Note: the PDK is modified. The flow below ran on IHP SG13G2 with a modified .lib file, in which the cells' delays, pin capacitances and power were randomly rescaled. The results are therefore not those of the original IHP SG13G2. The other PDK files (.lef, .gds, wire RC) are unchanged.

<file path="src/rtl/wd_service_master_if.sv">
// wd_service_master_if: watchdog ABUS/DBUS write port plus the failure status it returns
interface wd_service_master_if;
    logic [1:0] abus;
    logic [7:0] dbus;
    logic       wdfail;
    logic [1:0] flstat;
    modport master (output abus, dbus, input wdfail, flstat);
    modport slave  (input abus, dbus, output wdfail, flstat);
endinterface

</file>
<file path="src/rtl/wd_service_master.sv">
// wd_service_master: unlocks and configures the watchdog, then services it periodically or on kick
module wd_service_master #(
    parameter logic [7:0]  KEY0     = 8'h55,
    parameter logic [7:0]  KEY1     = 8'hAA,
    parameter logic [7:0]  SRV_CODE = 8'hA5,
    parameter logic [15:0] PERIOD   = 16'd100
) (
    input  logic                       clk,
    input  logic                       rst,
    input  logic                       en,
    input  logic [7:0]                 cfg_win,
    input  logic [7:0]                 cfg_rstlmt,
    input  logic                       kick,
    input  logic                       clr,
    wd_service_master_if.master        bus,
    output logic                       busy,
    output logic                       cfg_done,
    output logic                       fault,
    output logic [1:0]                 fault_code,
    output logic [7:0]                 kick_cnt
);
    typedef enum logic [2:0] {S_IDLE, S_UNLK0, S_UNLK1, S_WRITE, S_GAP, S_WAIT, S_FAILED} state_t;
    localparam logic [1:0] CFG0 = 2'd0, CFG1 = 2'd1, SRV = 2'd2;
    state_t      st, nxt;
    logic [1:0]  job, nj;
    logic [7:0]  wdat;
    logic [15:0] cnt;
    logic        pend, kreq, in_txn, srv_go, gap_ok;
    assign kreq   = kick | pend;
    assign in_txn = st inside {S_UNLK0, S_UNLK1, S_WRITE, S_GAP};
    assign srv_go = (nxt == S_UNLK0) && (nj == SRV);
    assign gap_ok = (st == S_GAP) && !bus.wdfail;
    always_comb begin
        nxt = st;
        nj  = job;
        case (st)
            S_IDLE:  if (en) begin
                nxt = cfg_done ? S_WAIT : S_UNLK0;
                nj  = cfg_done ? job : CFG0;
            end
            S_UNLK0: nxt = S_UNLK1;
            S_UNLK1: nxt = S_WRITE;
            S_WRITE: nxt = S_GAP;
            S_GAP: begin
                if (!en) nxt = S_IDLE;
                else if (job == CFG0) begin
                    nxt = S_UNLK0;
                    nj  = CFG1;
                end else if (kreq) begin
                    nxt = S_UNLK0;
                    nj  = SRV;
                end else nxt = S_WAIT;
            end
            S_WAIT: begin
                if (!en) nxt = S_IDLE;
                else if (kreq || cnt == 16'd0) begin
                    nxt = S_UNLK0;
                    nj  = SRV;
                end
            end
            S_FAILED: if (clr) nxt = S_IDLE;
            default:  nxt = S_IDLE;
        endcase
        if (bus.wdfail) nxt = S_FAILED;
    end
    // Outputs are registered from the next state so the bus reflects the state of the same cycle
    always_ff @(posedge clk) begin
        if (!rst) begin
            st         <= S_IDLE;
            job        <= CFG0;
            wdat       <= 8'h00;
            cnt        <= 16'd0;
            pend       <= 1'b0;
            bus.abus   <= 2'b00;
            bus.dbus   <= 8'h00;
            busy       <= 1'b0;
            cfg_done   <= 1'b0;
            fault      <= 1'b0;
            fault_code <= 2'b00;
            kick_cnt   <= 8'h00;
        end else begin
            st         <= nxt;
            job        <= nj;
            bus.abus   <= (nxt == S_WRITE) ? {nj[1], |nj} : 2'b00;
            bus.dbus   <= (nxt == S_UNLK0) ? KEY0 : (nxt == S_UNLK1) ? KEY1 : (nxt == S_WRITE) ? wdat : 8'h00;
            busy       <= nxt inside {S_UNLK0, S_UNLK1, S_WRITE, S_GAP};
            fault      <= nxt == S_FAILED;
            fault_code <= (nxt != S_FAILED) ? 2'b00 : (st != S_FAILED) ? bus.flstat : fault_code;
            pend       <= (srv_go || (st == S_GAP && !en) || st == S_FAILED) ? 1'b0 : pend | (kick & in_txn);
            if (st == S_UNLK0) wdat <= (job == CFG0) ? cfg_win : (job == CFG1) ? cfg_rstlmt : SRV_CODE;
            if (nxt == S_WAIT && st != S_WAIT) cnt <= PERIOD - 16'd1;
            else if (st == S_WAIT) cnt <= cnt - 16'd1;
            if (st == S_FAILED && nxt == S_IDLE) cfg_done <= 1'b0;
            else if (gap_ok && job == CFG1) cfg_done <= 1'b1;
            if (gap_ok && job == SRV && kick_cnt != 8'hFF) kick_cnt <= kick_cnt + 8'd1;
        end
    end
endmodule

</file>
<file path="src/flat_wrapper.sv">
// flat-port wrapper written by rule: the top's interface ports become plain ports
module wd_service_master_flat 
#(
    parameter logic [7:0]  KEY0     = 8'h55,
    parameter logic [7:0]  KEY1     = 8'hAA,
    parameter logic [7:0]  SRV_CODE = 8'hA5,
    parameter logic [15:0] PERIOD   = 16'd100
)
  (clk, rst, en, cfg_win, cfg_rstlmt, kick, clr, busy, cfg_done, fault, fault_code, kick_cnt, bus_abus, bus_dbus, bus_wdfail, bus_flstat);
  wd_service_master_if bus_i ();
  input  logic clk;
  input  logic rst;
  input  logic en;
  input  logic [7:0] cfg_win;
  input  logic [7:0] cfg_rstlmt;
  input  logic kick;
  input  logic clr;
  output logic busy;
  output logic cfg_done;
  output logic fault;
  output logic [1:0] fault_code;
  output logic [7:0] kick_cnt;
  output wire logic [$bits(bus_i.abus)-1:0] bus_abus;
  output wire logic [$bits(bus_i.dbus)-1:0] bus_dbus;
  input wire logic [$bits(bus_i.wdfail)-1:0] bus_wdfail;
  input wire logic [$bits(bus_i.flstat)-1:0] bus_flstat;
  assign bus_abus = bus_i.abus;
  assign bus_dbus = bus_i.dbus;
  assign bus_i.wdfail = bus_wdfail;
  assign bus_i.flstat = bus_flstat;
  wd_service_master #(.KEY0(KEY0), .KEY1(KEY1), .SRV_CODE(SRV_CODE), .PERIOD(PERIOD)) u_core (.clk(clk), .rst(rst), .en(en), .cfg_win(cfg_win), .cfg_rstlmt(cfg_rstlmt), .kick(kick), .clr(clr), .bus(bus_i), .busy(busy), .cfg_done(cfg_done), .fault(fault), .fault_code(fault_code), .kick_cnt(kick_cnt));
endmodule
</file>
<file path="config.mk">
export PLATFORM = ihp-sg13g2
export DESIGN_NAME = wd_service_master_flat
export DESIGN_NICKNAME = d
export VERILOG_FILES = /design/src/rtl/wd_service_master_if.sv /design/src/rtl/wd_service_master.sv /design/src/flat_wrapper.sv
export SDC_FILE = /design/constraint.sdc
export NUM_CORES = 1
export LEC_CHECK = 0
export ABC_AREA = 1
export BUFFER_PORTS_ARGS = -buffer_cell sg13g2_buf_2
export CAP_MARGIN = 40
export CORE_MARGIN = 25
export CORE_UTILIZATION = 29
export DETAILED_ROUTE_END_ITERATION = 12
export LIB_FILES = /design/modified/sg13g2_stdcell_typ_1p20V_25C.lib
export PLACE_DENSITY = 0.55
export SKIP_CTS_REPAIR_TIMING = 1
export SLEW_MARGIN = 20
export SYNTH_ARGS = -nofsm -noshare
export SYNTH_HDL_FRONTEND = slang
export SYNTH_SLANG_ARGS = --single-unit
</file>
<file path="constraint.sdc">
create_clock -name clk -period 1.3 [get_ports clk]
set_input_delay 0.26 -clock clk [delete_from_list [all_inputs] [get_ports clk]]
set_output_delay 0.26 -clock clk [all_outputs]
set_load 0.1 [all_outputs]
</file>
<file path="ihp-sg13g2_excerpts/config.mk">
# From ihp-sg13g2/config.mk (excerpt)
# The design's config.mk overrides what is set with ?=.
export DONT_USE_CELLS += \
sg13g2_lgcp_1 \
sg13g2_sighold \
sg13g2_slgcp_1 \
sg13g2_dfrbp_2
export IO_PLACER_V ?= Metal2
export IO_PLACER_H ?= Metal3
export CORE_MARGIN ?= 17.5
export PLACE_DENSITY ?= 0.65
export MIN_ROUTING_LAYER    ?= Metal2
export MAX_ROUTING_LAYER    ?= Metal5
</file>
<file path="ihp-sg13g2_excerpts/tech.lef">
# From ihp-sg13g2/lef/sg13g2_tech.lef (excerpt)
LAYER Metal1
  TYPE ROUTING ;
  DIRECTION HORIZONTAL ;
  PITCH 0.42 ;
  WIDTH 0.16 ;
END Metal1
LAYER Metal2
  TYPE ROUTING ;
  DIRECTION VERTICAL ;
  PITCH 0.48 ;
  WIDTH 0.20 ;
END Metal2
LAYER Metal3
  TYPE ROUTING ;
  DIRECTION HORIZONTAL ;
  PITCH 0.42 ;
  WIDTH 0.20 ;
END Metal3
LAYER Metal4
  TYPE ROUTING ;
  DIRECTION VERTICAL ;
  PITCH 0.48 ;
  WIDTH 0.20 ;
END Metal4
LAYER Metal5
  TYPE ROUTING ;
  DIRECTION HORIZONTAL ;
  PITCH 0.42 ;
  WIDTH 0.20 ;
END Metal5
# From ihp-sg13g2/lef/sg13g2_stdcell.lef (excerpt)
SITE CoreSite
  CLASS CORE ;
  SIZE 0.48 BY 3.78 ;
END CoreSite
</file>
<file path="ihp-sg13g2_excerpts/setRC.tcl">
# From ihp-sg13g2/setRC.tcl (excerpt)
# kohm/um and pF/um, for estimates until the routed wires are extracted.
set_layer_rc -layer Metal2 -resistance 2.53519E-03 -capacitance 1.69121E-04
set_layer_rc -layer Metal3 -resistance 1.54329E-03 -capacitance 1.82832E-04
set_layer_rc -layer Metal4 -resistance 6.31424E-04 -capacitance 1.66454E-04
set_layer_rc -layer Metal5 -resistance 6.84051E-04 -capacitance 8.57431E-05
set_wire_rc -signal -resistance 2.07259E-03 -capacitance 1.73072E-04
set_wire_rc -clock -resistance 2.48603E-03 -capacitance 1.44812E-04
</file>
<file path="ihp-sg13g2_excerpts/modified/cells.lib">
/* Modified .lib (not the original IHP SG13G2 values) */
/* An excerpt, not the whole library; the values are the modified ones that the flow read. It holds,
   for a selection of cell families, the type with the most instances after synthesis of the first
   run. Some cells of the worst setup path after layout of the first run are included. Some of that
   path's arcs have their delay table, with only the index points near the path's slews and loads.
   Of an arc's conditions, only those that set its delay on the path are kept. Further tables are
   examples, with their first few index points only. Other cells, attributes and tables are omitted.
   */
/* /design/modified/sg13g2_stdcell_typ_1p20V_25C.lib (modified) */
library (sg13g2_stdcell_typ_1p20V_25C) {
  delay_model : table_lookup;
  capacitive_load_unit (1,pf);
  leakage_power_unit : "1pW";
  time_unit : "1ns";
  voltage_unit : "1V";
  input_threshold_pct_fall : 50;
  input_threshold_pct_rise : 50;
  nom_voltage : 1.2;
  output_threshold_pct_fall : 50;
  output_threshold_pct_rise : 50;
  slew_lower_threshold_pct_fall : 20;
  slew_lower_threshold_pct_rise : 20;
  slew_upper_threshold_pct_fall : 80;
  slew_upper_threshold_pct_rise : 80;
  power_lut_template (POWER_7x7ds1) {
    variable_1 : input_transition_time;
    variable_2 : total_output_net_capacitance;
  }
  lu_table_template (TIMING_DELAY_7x7ds1) {
    variable_1 : input_net_transition;
    variable_2 : total_output_net_capacitance;
  }
  power_lut_template (passive_POWER_7x1ds1) {
    variable_1 : input_transition_time;
  }
  cell (sg13g2_a21oi_1) {
    area : 9.072;
    cell_leakage_power : 106.464;
    pin (Y) {
      direction : "output";
      function : "!((A1*A2)+B1)";
      max_capacitance : 0.3;
    }
    pin (A1) {
      direction : "input";
      capacitance : 0.00198919;
    }
    pin (A2) {
      direction : "input";
      capacitance : 0.00201266;
    }
    pin (B1) {
      direction : "input";
      capacitance : 0.00189967;
    }
  }
  cell (sg13g2_a21oi_2) {
    area : 14.5152;
    pin (Y) {
      direction : "output";
      function : "!((A1*A2)+B1)";
      max_capacitance : 0.6;
      timing () {
        related_pin : "B1";
        timing_sense : negative_unate;
        timing_type : combinational;
        when : "(A1 * !A2)";
        cell_rise (TIMING_DELAY_7x7ds1) {
          index_1 ("0.0186, 0.0966");
          index_2 ("0.001, 0.0468");
          values ( \
            "0.051857, 0.228585", \
            "0.08521, 0.27404" \
          );
        }
      }
    }
    pin (A1) {
      direction : "input";
      capacitance : 0.00383661;
    }
    pin (A2) {
      direction : "input";
      capacitance : 0.00401298;
    }
    pin (B1) {
      direction : "input";
      capacitance : 0.00372247;
    }
  }
  cell (sg13g2_and2_1) {
    area : 9.072;
    cell_leakage_power : 134.858;
    pin (X) {
      direction : "output";
      function : "(A*B)";
      max_capacitance : 0.3;
      timing () {
        related_pin : "A";
        timing_sense : positive_unate;
        timing_type : combinational;
        cell_rise (TIMING_DELAY_7x7ds1) {
          index_1 ("0.0186, 0.0966");
          index_2 ("0.001, 0.0234");
          values ( \
            "0.0643086, 0.13103", \
            "0.0955326, 0.163198" \
          );
        }
      }
    }
    pin (A) {
      direction : "input";
      capacitance : 0.00177979;
    }
    pin (B) {
      direction : "input";
      capacitance : 0.00177528;
    }
  }
  cell (sg13g2_buf_1) {
    area : 7.2576;
    cell_leakage_power : 88.2536;
    pin (X) {
      direction : "output";
      function : "A";
      max_capacitance : 0.3;
      timing () {
        related_pin : "A";
        timing_sense : positive_unate;
        timing_type : combinational;
        cell_fall (TIMING_DELAY_7x7ds1) {
          index_1 ("0.0186, 0.0966");
          index_2 ("0.001, 0.0234, 0.039");
          values ( \
            "0.0458475, 0.0938652, 0.124213", \
            "0.0743687, 0.123658, 0.154064" \
          );
        }
      }
    }
    pin (A) {
      direction : "input";
      capacitance : 0.00212759;
    }
  }
  cell (sg13g2_dfrbpq_1) {
    area : 48.9888;
    cell_leakage_power : 617.724;
    pin (Q) {
      direction : "output";
      function : "IQ";
      max_capacitance : 0.3;
      timing () {
        related_pin : "CLK";
        timing_sense : non_unate;
        timing_type : rising_edge;
        cell_rise (TIMING_DELAY_7x7ds1) {
          index_1 ("0.0186, 0.0966, 0.174");
          index_2 ("0.001, 0.0234, 0.039");
          values ( \
            "0.19539, 0.276945, 0.33109", \
            "0.242354, 0.324627, 0.378918", \
            "0.27444, 0.356563, 0.410839" \
          );
        }
      }
    }
    pin (CLK) {
      direction : "input";
      capacitance : 0.00271429;
      internal_power () {
        rise_power (passive_POWER_7x1ds1) {
          index_1 ("0.0186, 0.0966, 0.174");
          values ( \
            "0.0079537, 0.00767556, 0.00769457" \
          );
        }
      }
    }
    pin (D) {
      direction : "input";
      capacitance : 0.00139123;
    }
    pin (RESET_B) {
      direction : "input";
      capacitance : 0.00498493;
    }
    ff (IQ,IQN) {
      clear : "RESET_B'";
      clocked_on : "CLK";
      next_state : "D";
    }
  }
  cell (sg13g2_inv_1) {
    area : 5.4432;
    cell_leakage_power : 42.2121;
    pin (Y) {
      direction : "output";
      function : "!(A)";
      max_capacitance : 0.3;
      timing () {
        related_pin : "A";
        timing_sense : negative_unate;
        timing_type : combinational;
        cell_fall (TIMING_DELAY_7x7ds1) {
          index_1 ("0.0966, 0.174");
          index_2 ("0.001, 0.0234");
          values ( \
            "0.0329379, 0.0978155", \
            "0.0418376, 0.126073" \
          );
        }
      }
    }
    pin (A) {
      direction : "input";
      capacitance : 0.00212191;
    }
  }
  cell (sg13g2_mux2_1) {
    area : 18.144;
    cell_leakage_power : 327.631;
    pin (X) {
      direction : "output";
      function : "(!S*A0)+(S*A1)";
      max_capacitance : 0.3;
      timing () {
        related_pin : "A0";
        timing_sense : positive_unate;
        timing_type : combinational;
        cell_rise (TIMING_DELAY_7x7ds1) {
          index_1 ("0.0186, 0.0966, 0.174");
          index_2 ("0.001, 0.0234, 0.039");
          values ( \
            "0.0800954, 0.151691, 0.196694", \
            "0.1161, 0.188033, 0.233133", \
            "0.1406, 0.213439, 0.258684" \
          );
        }
      }
    }
    pin (A0) {
      direction : "input";
      capacitance : 0.00275274;
    }
    pin (A1) {
      direction : "input";
      capacitance : 0.00285576;
    }
    pin (S) {
      direction : "input";
      capacitance : 0.00499981;
    }
  }
  cell (sg13g2_nand2_1) {
    area : 7.2576;
    cell_leakage_power : 59.3093;
    pin (Y) {
      direction : "output";
      function : "!(A*B)";
      max_capacitance : 0.3;
      internal_power () {
        related_pin : "B";
        rise_power (POWER_7x7ds1) {
          index_1 ("0.0186, 0.0966");
          index_2 ("0.001, 0.0234");
          values ( \
            "0.00187979, 0.00202197", \
            "0.00173278, 0.00189078" \
          );
        }
      }
    }
    pin (A) {
      direction : "input";
      capacitance : 0.00225103;
    }
    pin (B) {
      direction : "input";
      capacitance : 0.00232293;
    }
  }
  cell (sg13g2_nand3_1) {
    area : 9.072;
    pin (Y) {
      direction : "output";
      function : "!(A*B*C)";
      max_capacitance : 0.3;
      timing () {
        related_pin : "C";
        timing_sense : negative_unate;
        timing_type : combinational;
        cell_fall (TIMING_DELAY_7x7ds1) {
          index_1 ("0.0966, 0.174");
          index_2 ("0.001, 0.0234");
          values ( \
            "0.058854, 0.158872", \
            "0.0709212, 0.17763" \
          );
        }
      }
    }
    pin (A) {
      direction : "input";
      capacitance : 0.00224622;
    }
    pin (B) {
      direction : "input";
      capacitance : 0.0023474;
    }
    pin (C) {
      direction : "input";
      capacitance : 0.00232375;
    }
  }
  cell (sg13g2_nor2_1) {
    area : 7.2576;
    cell_leakage_power : 86.2404;
    pin (Y) {
      direction : "output";
      function : "!(A+B)";
      max_capacitance : 0.3;
      timing () {
        related_pin : "A";
        timing_sense : negative_unate;
        timing_type : combinational;
        cell_fall (TIMING_DELAY_7x7ds1) {
          index_1 ("0.0186, 0.0966");
          index_2 ("0.001, 0.0234");
          values ( \
            "0.0196147, 0.0597944", \
            "0.0401206, 0.0961327" \
          );
        }
      }
      internal_power () {
        related_pin : "B";
        rise_power (POWER_7x7ds1) {
          index_1 ("0.0186, 0.0966, 0.174");
          index_2 ("0.001, 0.0234, 0.039");
          values ( \
            "0.00176056, 0.00208986, 0.00209184", \
            "0.00169482, 0.00189022, 0.00191822", \
            "0.00181627, 0.00187279, 0.0018878" \
          );
        }
      }
    }
    pin (A) {
      direction : "input";
      capacitance : 0.00228051;
    }
    pin (B) {
      direction : "input";
      capacitance : 0.00218929;
    }
  }
  cell (sg13g2_o21ai_1) {
    area : 9.072;
    cell_leakage_power : 130.439;
    pin (Y) {
      direction : "output";
      function : "!((A1+A2)*B1)";
      max_capacitance : 0.3;
      timing () {
        related_pin : "A2";
        timing_sense : negative_unate;
        timing_type : combinational;
        cell_rise (TIMING_DELAY_7x7ds1) {
          index_1 ("0.0186, 0.0966");
          index_2 ("0.001, 0.0234, 0.039");
          values ( \
            "0.0456174, 0.168764, 0.252514", \
            "0.06856, 0.196554, 0.280578" \
          );
        }
      }
    }
    pin (A1) {
      direction : "input";
      capacitance : 0.00289953;
    }
    pin (A2) {
      direction : "input";
      capacitance : 0.00287292;
    }
    pin (B1) {
      direction : "input";
      capacitance : 0.00276028;
    }
  }
  cell (sg13g2_tiehi) {
    area : 7.2576;
    cell_leakage_power : 52.8402;
    pin (L_HI) {
      direction : "output";
      function : "1";
    }
  }
  cell (sg13g2_xnor2_1) {
    area : 14.5152;
    cell_leakage_power : 229.825;
    pin (Y) {
      direction : "output";
      function : "!(A^B)";
      max_capacitance : 0.3;
      timing () {
        related_pin : "A";
        timing_sense : non_unate;
        timing_type : combinational;
        cell_rise (TIMING_DELAY_7x7ds1) {
          index_1 ("0.0186, 0.0966, 0.174");
          index_2 ("0.001, 0.0234");
          values ( \
            "0.0397092, 0.136083", \
            "0.0598146, 0.159566", \
            "0.0723045, 0.179848" \
          );
        }
      }
    }
    pin (A) {
      direction : "input";
      capacitance : 0.00393525;
    }
    pin (B) {
      direction : "input";
      capacitance : 0.00356182;
    }
  }
}
</file>
Results with the modified .lib:
Cells and area after synthesis of the first run, for the excerpt's cell types
{ "synth_cell_usage": {"columns": ["cell_type", "n", "total_area_um2"], "rows": [
  ["dfrbpq_1", 53, 2596.4],
  ["nand2_1", 50, 362.9],
  ["inv_1", 47, 255.8],
  ["nor2_1", 44, 319.3],
  ["o21ai_1", 24, 217.7],
  ["a21oi_1", 19, 172.4],
  ["nand3_1", 17, 154.2],
  ["xnor2_1", 7, 101.6],
  ["buf_1", 5, 36.3],
  ["a21oi_2", 3, 43.5],
  ["mux2_1", 2, 36.3],
  ["and2_1", 2, 18.1],
  ["tiehi", 1, 7.3],
  ["types not in the excerpt (15)", 58, 606.0],
  ["total", 332, 4927.9]
]} }

Slew, load and delay along the final worst setup path of the first run
Loads are pin plus wire capacitance. Wire resistance can move a delay away from a plain table lookup.
{ "layout_path_start": {"path_type": "register to register", "launch_clk_at_ns": 0.1982} }
{ "layout_arcs": {"columns": ["cell_type", "pins", "edges", "wire_delay_in_ns", "input_transition_ns", "load_pF", "cell_delay_ns", "t_out_ns"], "rows": [
  ["dfrbpq_1", "CLK->Q", "rise->rise", 0.0000, 0.0429, 0.0262, 0.3014, 0.4996],
  ["nand3_1", "C->Y", "rise->fall", 0.0001, 0.1402, 0.0089, 0.1022, 0.6019],
  ["o21ai_1", "A2->Y", "fall->rise", 0.0001, 0.0715, 0.0124, 0.1256, 0.7276],
  ["inv_1", "A->Y", "rise->fall", 0.0001, 0.1214, 0.0092, 0.0616, 0.7894],
  ["nand2_2", "A->Y", "fall->rise", 0.0001, 0.0433, 0.0139, 0.0334, 0.8228],
  ["nor2_1", "A->Y", "rise->fall", 0.0001, 0.0303, 0.0090, 0.0378, 0.8607],
  ["o21ai_1", "B1->Y", "fall->rise", 0.0001, 0.0303, 0.0207, 0.0783, 0.9391],
  ["nand2_2", "A->Y", "rise->fall", 0.0003, 0.1803, 0.0309, 0.1111, 1.0505],
  ["buf_1", "A->X", "fall->fall", 0.0008, 0.0923, 0.0096, 0.0918, 1.1431],
  ["a21oi_2", "B1->Y", "fall->rise", 0.0000, 0.0350, 0.0033, 0.0679, 1.2110]
]} }
{ "layout_path_end": {"arrival_ns": 1.2111, "required_time_ns": 1.3453, "path_slack_ns": 0.1342} }

Results with the modified .lib:
==> results of run 1 <==
## flip-flops by register name (all words and copies together) (netlist names)
signal / cells
u_core.cnt: 16
u_core.bus.dbus: 8
u_core.kick_cnt: 8
u_core.wdat: 8
u_core.st: 3
u_core.bus.abus: 2
u_core.fault_code: 2
u_core.job: 2
u_core.busy: 1
u_core.cfg_done: 1
u_core.fault: 1
u_core.pend: 1
## critical path, delay by kind of cell, from the launching register on
kind | cells | cell delay, ns
compound gates | 3 | 0.28
flops | 1 | 0.30
buf+inv | 2 | 0.15
simple gates | 4 | 0.28
## area by class of cell
type / instances / area (sq um) / share of cell area
flip-flops and latches: 53 / 2600 / 0.438
repair buffers: 62 / 533 / 0.0901
tie cells: 53 / 385 / 0.0650
clock buffers: 12 / 158 / 0.0267
inverters: 49 / 274 / 0.0463
multi-input cells: 221 / 1980 / 0.334
## through the flow
stage	setup WS [ns]	util	power (mW)
after floorplan	0.0567	-	1.89
after global placement	0.179	0.346	1.98
after detailed placement	0.121	0.346	1.98
after CTS	0.124	0.356	2.63
after global routing	0.00670	0.356	2.72
final	0.134	0.356	2.59
## cells in the mapped netlist, types with 3 or more instances
cell      count
inv_1        47
nor2_1       44
nor3_1       14
buf_1         5
o21ai_1      24
nor2b_1      11
nand2b_1      7
xnor2_1       7
a21oi_1      19
nand3_1      17
nand4_1       5
dfrbpq_1     53
nor2_2        4
a21oi_2       3
nand2_1      50
nand2_2       3
## per-layer routing
metal | up-vias | share of wire | GRT usage | wire length [um]
Metal1 | 1277 | - | - | -
Metal4 | 0 | 0.027 | 0 | 246
Metal5 | - | 0 | 0 | 0
Metal3 | 24 | 0.42 | 0.0623 | 3840
Metal2 | 940 | 0.55 | 0.0979 | 5010
## final timing paths
| kind | startpoint | end | slack (ns) | depth (start not counted) |
|---|---|---|---|---|
| max | u_core.st[1] | u_core.cnt[14] | 0.13 | 9 |
| min | rst | u_core.cnt[6] | 0.19 | 3 |
| max reg2reg | u_core.st[1] | u_core.cnt[14] | 0.13 | 9 |
| min reg2reg | u_core.kick_cnt[3] | u_core.kick_cnt[3] | 0.34 | 2 |
## kinds of logic (layout without fill, tap and decap cells)
family,after synthesis,in the layout,synth area share
AOI/OAI and AO/OA,50,50,0.0990
xor gates and xnor gates,9,9,0.0265
buffers and inverters,57,123,0.0707
DFF,53,53,0.527
muxes,2,2,0.00736
other,1,53,0.00147
and+or+nand+nor,160,160,0.268
## power breakdown
part           internal [mW]  total [mW]  switching [mW]
clock network          0.270       0.625           0.354
logic                 0.0956       0.307           0.211
registers               1.64        1.65          0.0173
==> impl_metrics.yaml, run 1 <==
global_routing:
  antenna_found_initial: 0
  grt_pass1_vias: 2407
  grt_overflow: 0
  grt_max_degree: 9
  grt.total_usage: 0.0391
  grt_pass1_wl_um: 14600
die:
  io_pins: 47
  num_rows: 34
  die_x_um: 180
  die_area_sq_um: 32500
  tap_cells: 0
  placeableCoreArea_sq_um: 16700
  die_h_um: 180
  initial_core_util: 0.296
yosys:
  synth_seq_cells: 53
  syn-instance-count: 332
  yosys_warnings: 1
  syn_area_per_cell_sq_um: 14.8
  synth_flop_cell: "dfrbpq_1"
  yosys.area.top_type: "dfrbpq_1"
  synth_top_area_frac: 0.527
  ys_seq_area_frac: 0.527
  synth_area_sq_um: 4930
  synth.top_cells.by_area: "dfrbpq_1 53%, nand2_1 7.4%, nor2_1 6.5%"
  synth_cell_types: 28
drt:
  route.detailed.drc: 0
  drtPass1Iterations: 4
  drt_wl_total_um: 9090
  wire_per_inst_um: 20.2
  viasPerCell: 4.98
  antenna_left: 0
  drt_iter0_markers: 106
  routed-via-count: 2241
clock_tree:
  cts.clk_slew.worst_paths_ns: 0.04
  cts_made_buffers: 9
  clkSinkCount: 53
  clock_latency_ns: 0.20
  h-tree-depth: 3
  root_buffer: "buf_4"
  clockBufferDepth: 2
  tritoncts: "done"
layout:
  diodes: 0
  syn_to_final_growth_pct: 20.2
  finalNonFillerCells: 450
  drive_gt1_frac: 0.160
  final_cell_area_sq_um: 5920
  nFillCells: 1113
  mostFrequentLayoutCells: "53 x dfrbpq_1, 53 x tiehi, 50 x nand2_1"
  nets: 473
sta:
  finalCriticalPeriod_ns: 1.17
  worst_pin_slew_ns: 0.211
  clock_skew_ns: 0.00592
  tns_ns: 0
  hold_violations: 0
  max-slew-margin-rel: 0.916
  maxSlewViolCount: 0
  finalCritPeriodShare: 0.897
  rsz0062_at_grt: "false"
  fanout_violations: 0
  setup_viol: 0
  fmax_mhz: 858
  finalHoldWorstSlack_ns: 0.191
placed_design:
  placed_area_sq_um: 5760
  place_inst: 438
  port_buffers: 46
  globalplace.congestion: 0.489
  hpwlAfterDp_um: 7420
setup_path:
  cp_slowest_cell: "dfrbpq_1"
  cp_cell_sequence: "nand3_1 > o21ai_1 > inv_1 > nand2_2 > nor2_1 > o21ai_1 > nand2_2 > buf_1 > a21oi_2"
  critPathMaxStageDelay_ns: 0.30
  worst-endpoint-arrival_ns: 1.21
  crit_type: "flip-flop to flip-flop"
  required_ns: 1.35
  critPathCaptureType: "flip-flop"
  crit_fanout: 7
  critPathLaunchType: "flip-flop"
outcome:
  status: "finished clean"
pwr:
  power_density_nw_per_um2: 437
  leakage_nw: 630
  ir_drop_mv: 5.70
job:
  drv_cap: 0
worst_hold_path:
  hold_path.class: "input pin to flip-flop"
Power figures use the tool's default switching activity.
==> run 2: changes to the inputs <==
Settings changed: PLACE_DENSITY 0.55 to not set, PLACE_DENSITY_LB_ADDON set to 0.3.
Results with the modified .lib:
==> impl_metrics.yaml, run 2 (synthesis gave the netlist of run 1 again) <==
layout:
  final_cell_area_sq_um: 5910
  mostFrequentLayoutCells: "53 x dfrbpq_1, 53 x tiehi, 50 x nand2_1"
  diodes: 0
  syn_to_final_growth_pct: 20.0
  regMostFlops: "u_core.cnt"
  drive_gt1_frac: 0.160
  largest_register_ffs: 16
  nets: 472
die:
  placeableCoreArea_sq_um: 16700
  initial_core_util: 0.296
  io_pins: 47
  num_rows: 34
  die_x_um: 180
  tap_cells: 0
  die_area_sq_um: 32500
  die_h_um: 180
sta:
  max-slew-margin-rel: 0.920
  maxSlewViolCount: 0
  hold_violations: 0
  setup_viol: 0
  tns_ns: 0
  final.setup.worst_slack_ns: 0.155
  rsz0062_at_grt: "false"
  finalCritPeriodShare: 0.881
  finalCriticalPeriod_ns: 1.15
  finalHoldWorstSlack_ns: 0.209
  worst_pin_slew_ns: 0.201
  fmax_mhz: 873
  clock_skew_ns: 0.00566
  fanout_violations: 0
clock_tree:
  root_buffer: "buf_4"
  cts.clk_slew.worst_paths_ns: 0.05
  h-tree-depth: 3
  clkSinkCount: 53
  clock_latency_ns: 0.20
  tritoncts: "done"
  cts_made_buffers: 9
  clockBufferDepth: 2
global_routing:
  grt_pass1_vias: 2371
  grt_max_degree: 9
  grt.total_usage: 0.0394
  antenna_found_initial: 0
  grt_pass1_wl_um: 14600
  grt_overflow: 0
setup_path:
  reg2reg_to: "u_core.bus.dbus[0]"
  critPathCaptureType: "flip-flop"
  worst-endpoint-arrival_ns: 1.21
  crit_fanout: 6
  regToRegSetupSlack_ns: 0.15
  critPathLaunch: "u_core.st[0]"
  r2r_cells: 10
  critPathLaunchType: "flip-flop"
  regToRegStartpoint: "u_core.st[0]"
  crit_type: "flip-flop to flip-flop"
  required_ns: 1.36
placed_design:
  port_buffers: 46
  globalplace.congestion: 0.488
  placed_area_sq_um: 5760
  hpwlAfterDp_um: 7400
  place_ws_ns: 0.145
job:
  drv_cap: 0
drt:
  wire_per_inst_um: 20.2
  drt_wl_total_um: 9050
  drtPass1Iterations: 4
  route.detailed.drc: 0
  viasPerCell: 5.01
  antenna_left: 0
  routed-via-count: 2249
  drt_iter0_markers: 81
outcome:
  status: "finished clean"
pwr:
  finalPower_mw: 2.58
  power_density_nw_per_um2: 437
  pwr-share-clk: 0.240
  combPwrFrac: 0.120
  leakage_nw: 627
  ir_drop_mv: 5.30
  p_sw_uw: 580
  switching_share: 0.225
  p_int_mw: 2.00
  power_frac_seq: 0.640
worst_hold_path:
  min_to: "u_core.cnt[6]"
  hold_path_depth: 3
  hold_path.class: "input pin to flip-flop"
  min_from: "rst"
## run 2: cell count changes in the layout (fill, tap and decap cells not counted)
cell   previous run  this run
buf_1            16        15
## run 2: worst max path at each step
| stage | endpoint | slack, ns | cells after the start |
|---|---|---|---|
| final | u_core.bus.dbus[0] | 0.15 | 10 |
| after global routing | u_core.bus.dbus[2] | 0.009 | 10 |
| after CTS | u_core.bus.dbus[6] | 0.16 | 11 |
| after detailed placement | u_core.bus.dbus[6] | 0.15 | 11 |
| after global placement | u_core.bus.dbus[6] | 0.16 | 11 |
| after floorplan | u_core.kick_cnt[5] | 0.06 | 10 |
## run 2: layer usage
metal,track usage,wire length (um),vias up
Metal2,0.0993,5110,945
Metal1,-,-,1281
Metal3,0.0622,3810,23
Metal5,0,0,-
Metal4,0,125,0
## run 2: final cells by class
class / instances / area, sq um
inverters: 49 / 274
fillers: 1135 / 10700
flip-flops and latches: 53 / 2600
tie cells: 53 / 385
repair buffers: 61 / 526
multi-input cells: 221 / 1980
clock buffers: 12 / 158
## run 2: power by group through the flow
| stage | registers, mW | logic, mW | clock network, mW |
|---|---|---|---|
| 6_report | 1.65 | 0.309 | 0.620 |
| 5_1_grt | 1.66 | 0.347 | 0.705 |
| 4_1_cts | 1.65 | 0.310 | 0.656 |
| 3_5_place_dp | 1.67 | 0.309 | 0 |
| 3_3_place_gp | 1.67 | 0.307 | 0 |
| 2_1_floorplan | 1.74 | 0.153 | 0 |
## run 2: metrics by stage
step,cells,utilization
final,449,0.355
after global placement,437,0.346
after global routing,449,0.355
after detailed placement,437,0.346
after CTS,449,0.355
after floorplan,384,-
## run 2: critical path, cell delays in order (launching register included)
cell	delay (ns)
dfrbpq_1	0.28
nand3_1	0.15
nor2_1	0.08
nor3_1	0.04
nor2_2	0.06
inv_1	0.04
nor2_1	0.06
nand3_1	0.18
o21ai_1	0.06
nand2_1	0.04
inv_1	0.02
==> run 3: changes to the inputs <==
Settings changed: ABC_AREA 1 to not set, HOLD_SLACK_MARGIN set to 0.02.
Results with the modified .lib:
==> impl_metrics.yaml, run 3 <==
drt:
  drt_iter0_markers: 124
  drt_wl_total_um: 9670
  route.detailed.drc: 0
  drtPass1Iterations: 4
  antenna_left: 0
  wire_per_inst_um: 22.6
  viasPerCell: 5.44
  routed-via-count: 2328
yosys:
  ys_seq_area_frac: 0.522
  synth_comb_area_leader: "simple AND/OR/NAND/NOR gates"
  synth_xor_area_frac: 0.0379
  synth_seq_cells: 53
  synthSimpleGateAreaFrac: 0.261
  syn-instance-count: 308
  synth_flop_cell: "dfrbpq_1"
  yosys.area.top_type: "dfrbpq_1"
  yosys-top-cells-count: "53 x dfrbpq_1, 42 x nor2_1, 34 x a21oi_1"
  synth_compound_area_frac: 0.123
  synth_cell_types: 33
  synthMuxAreaShare: 0.0182
  yosysMostFrequentCell: "dfrbpq_1"
  synth.top_cells.by_area: "dfrbpq_1 52%, a21oi_1 6.2%, nor2_1 6.1%"
  synth_area_sq_um: 4980
  synth_top_area_frac: 0.522
  syn_area_per_cell_sq_um: 16.2
  yosys_warnings: 1
sta:
  hold_violations: 0
  fanout_violations: 0
  finalCritPeriodShare: 0.920
  max-slew-margin-rel: 0.915
  rsz0062_at_grt: "true"
  finalHoldWorstSlack_ns: 0.238
  fmax_mhz: 836
  worst_pin_slew_ns: 0.214
  maxSlewViolCount: 0
  clock_skew_ns: 0.00471
  setup_viol: 0
  final.setup.worst_slack_ns: 0.105
  finalCriticalPeriod_ns: 1.20
global_routing:
  antenna_found_initial: 0
  grt.total_usage: 0.0409
  grt_max_degree: 9
  grt_pass1_wl_um: 15500
  grt_overflow: 0
  grt_pass1_vias: 2438
die:
  initial_core_util: 0.297
  num_rows: 34
  io_pins: 47
  tap_cells: 0
  die_h_um: 181
  placeableCoreArea_sq_um: 16800
  die_x_um: 181
  die_area_sq_um: 32800
clock_tree:
  cts.clk_slew.worst_paths_ns: 0.04
  clkSinkCount: 53
  clockBufferDepth: 2
  clock_latency_ns: 0.20
  tritoncts: "done"
  cts_made_buffers: 9
  root_buffer: "buf_4"
  h-tree-depth: 3
setup_path:
  crit_fanout: 7
  worst-endpoint-arrival_ns: 1.25
  required_ns: 1.35
  critPathCaptureType: "flip-flop"
  critPathLaunchType: "flip-flop"
  crit_type: "flip-flop to flip-flop"
layout:
  nets: 451
  largest_register_ffs: 16
  finalNonFillerCells: 428
  drive_gt1_frac: 0.161
  syn_to_final_growth_pct: 20.7
  mostFrequentLayoutCells: "53 x tiehi, 52 x dfrbpq_1, 50 x buf_2"
  diodes: 0
  fin_util: 0.358
  regMostFlops: "u_core.cnt"
  nFillCells: 1130
  final_common_cell: "tiehi"
pwr:
  pwr-share-clk: 0.240
  ir_drop_mv: 3.18
  p_sw_uw: 560
  switching_share: 0.219
  finalPower_mw: 2.56
  p_int_mw: 2.00
  power_density_nw_per_um2: 426
  leakage_nw: 631
  combPwrFrac: 0.115
  power_frac_seq: 0.646
placed_design:
  port_buffers: 46
  place_ws_ns: 0.0837
  hpwlAfterDp_um: 7830
  globalplace.congestion: 0.475
  place_inst: 413
worst_hold_path:
  hold_path.class: "input pin to flip-flop"
outcome:
  status: "finished clean"
job:
  drv_cap: 0
-- run 3: changes by cell type in the layout (fill, tap and decap cells not counted), moves of 4 or more --
cell     change
a21oi_1     +15
nand2_1     -26
and2_1       +9
a22oi_1      +4
inv_1       -31
o21ai_1      -9
nor4_1       +7
buf_1        +6
nand3_1      -9
-- run 3: logic make-up (layout without fill, tap and decap cells) --
group / Yosys count / after routing
mux: 5 / 5
buf+inv: 29 / 97
simple gates: 145 / 145
compound gates: 62 / 62
other cells: 1 / 53
xor+xnor: 13 / 13
flops: 53 / 53
-- run 3: per-layer routing --
metal,vias to the layer above,routed length (um),GRT usage
Metal2,1016,5460,0.106
Metal5,-,7,0
Metal1,1281,-,-
Metal4,2,143,0
Metal3,29,4060,0.0626
-- run 3: per-stage QoR --
stage                     TNS (ns)  area, sq um
after floorplan                  0         5360
after detailed placement         0         5820
final                            0         6010
after CTS                        0         5980
after global routing       -0.0147         6010
after global placement           0         5820
-- run 3: layout make-up --
class / instances / area [sq um] / area share
inverters: 16 / 87.1 / 0.0145
clock buffers: 12 / 158 / 0.0263
tie cells: 53 / 385 / 0.0640
repair buffers: 69 / 593 / 0.0987
flip-flops and latches: 53 / 2600 / 0.432
multi-input cells: 225 / 2190 / 0.364
-- run 3: path summary, 6_finish.rpt --
check	startpoint	to	slack [ns]	depth (start not counted)
worst max-delay path	u_core.cnt[0]	u_core.cnt[12]	0.10	6
worst min-delay path	rst	u_core.kick_cnt[5]	0.24	3
worst max register to register	u_core.cnt[0]	u_core.cnt[12]	0.10	6
worst min register to register	u_core.cnt[15]	u_core.cnt[15]	0.34	2
-- run 3: power groups by stage --
stage,logic (mW),clock network (mW),registers (mW)
after floorplan,0.143,0,1.73
after global placement,0.291,0,1.67
after detailed placement,0.293,0,1.67
after CTS,0.294,0.645,1.65
after global routing,0.329,0.706,1.65
final,0.294,0.613,1.65
-- run 3: critical path, stage by stage, from the launching register on --
cell      delay, ns
dfrbpq_1       0.26
or4_1          0.27
nor4_2         0.16
buf_1          0.15
nand3b_1       0.09
xor2_1         0.08
nor2_1         0.04
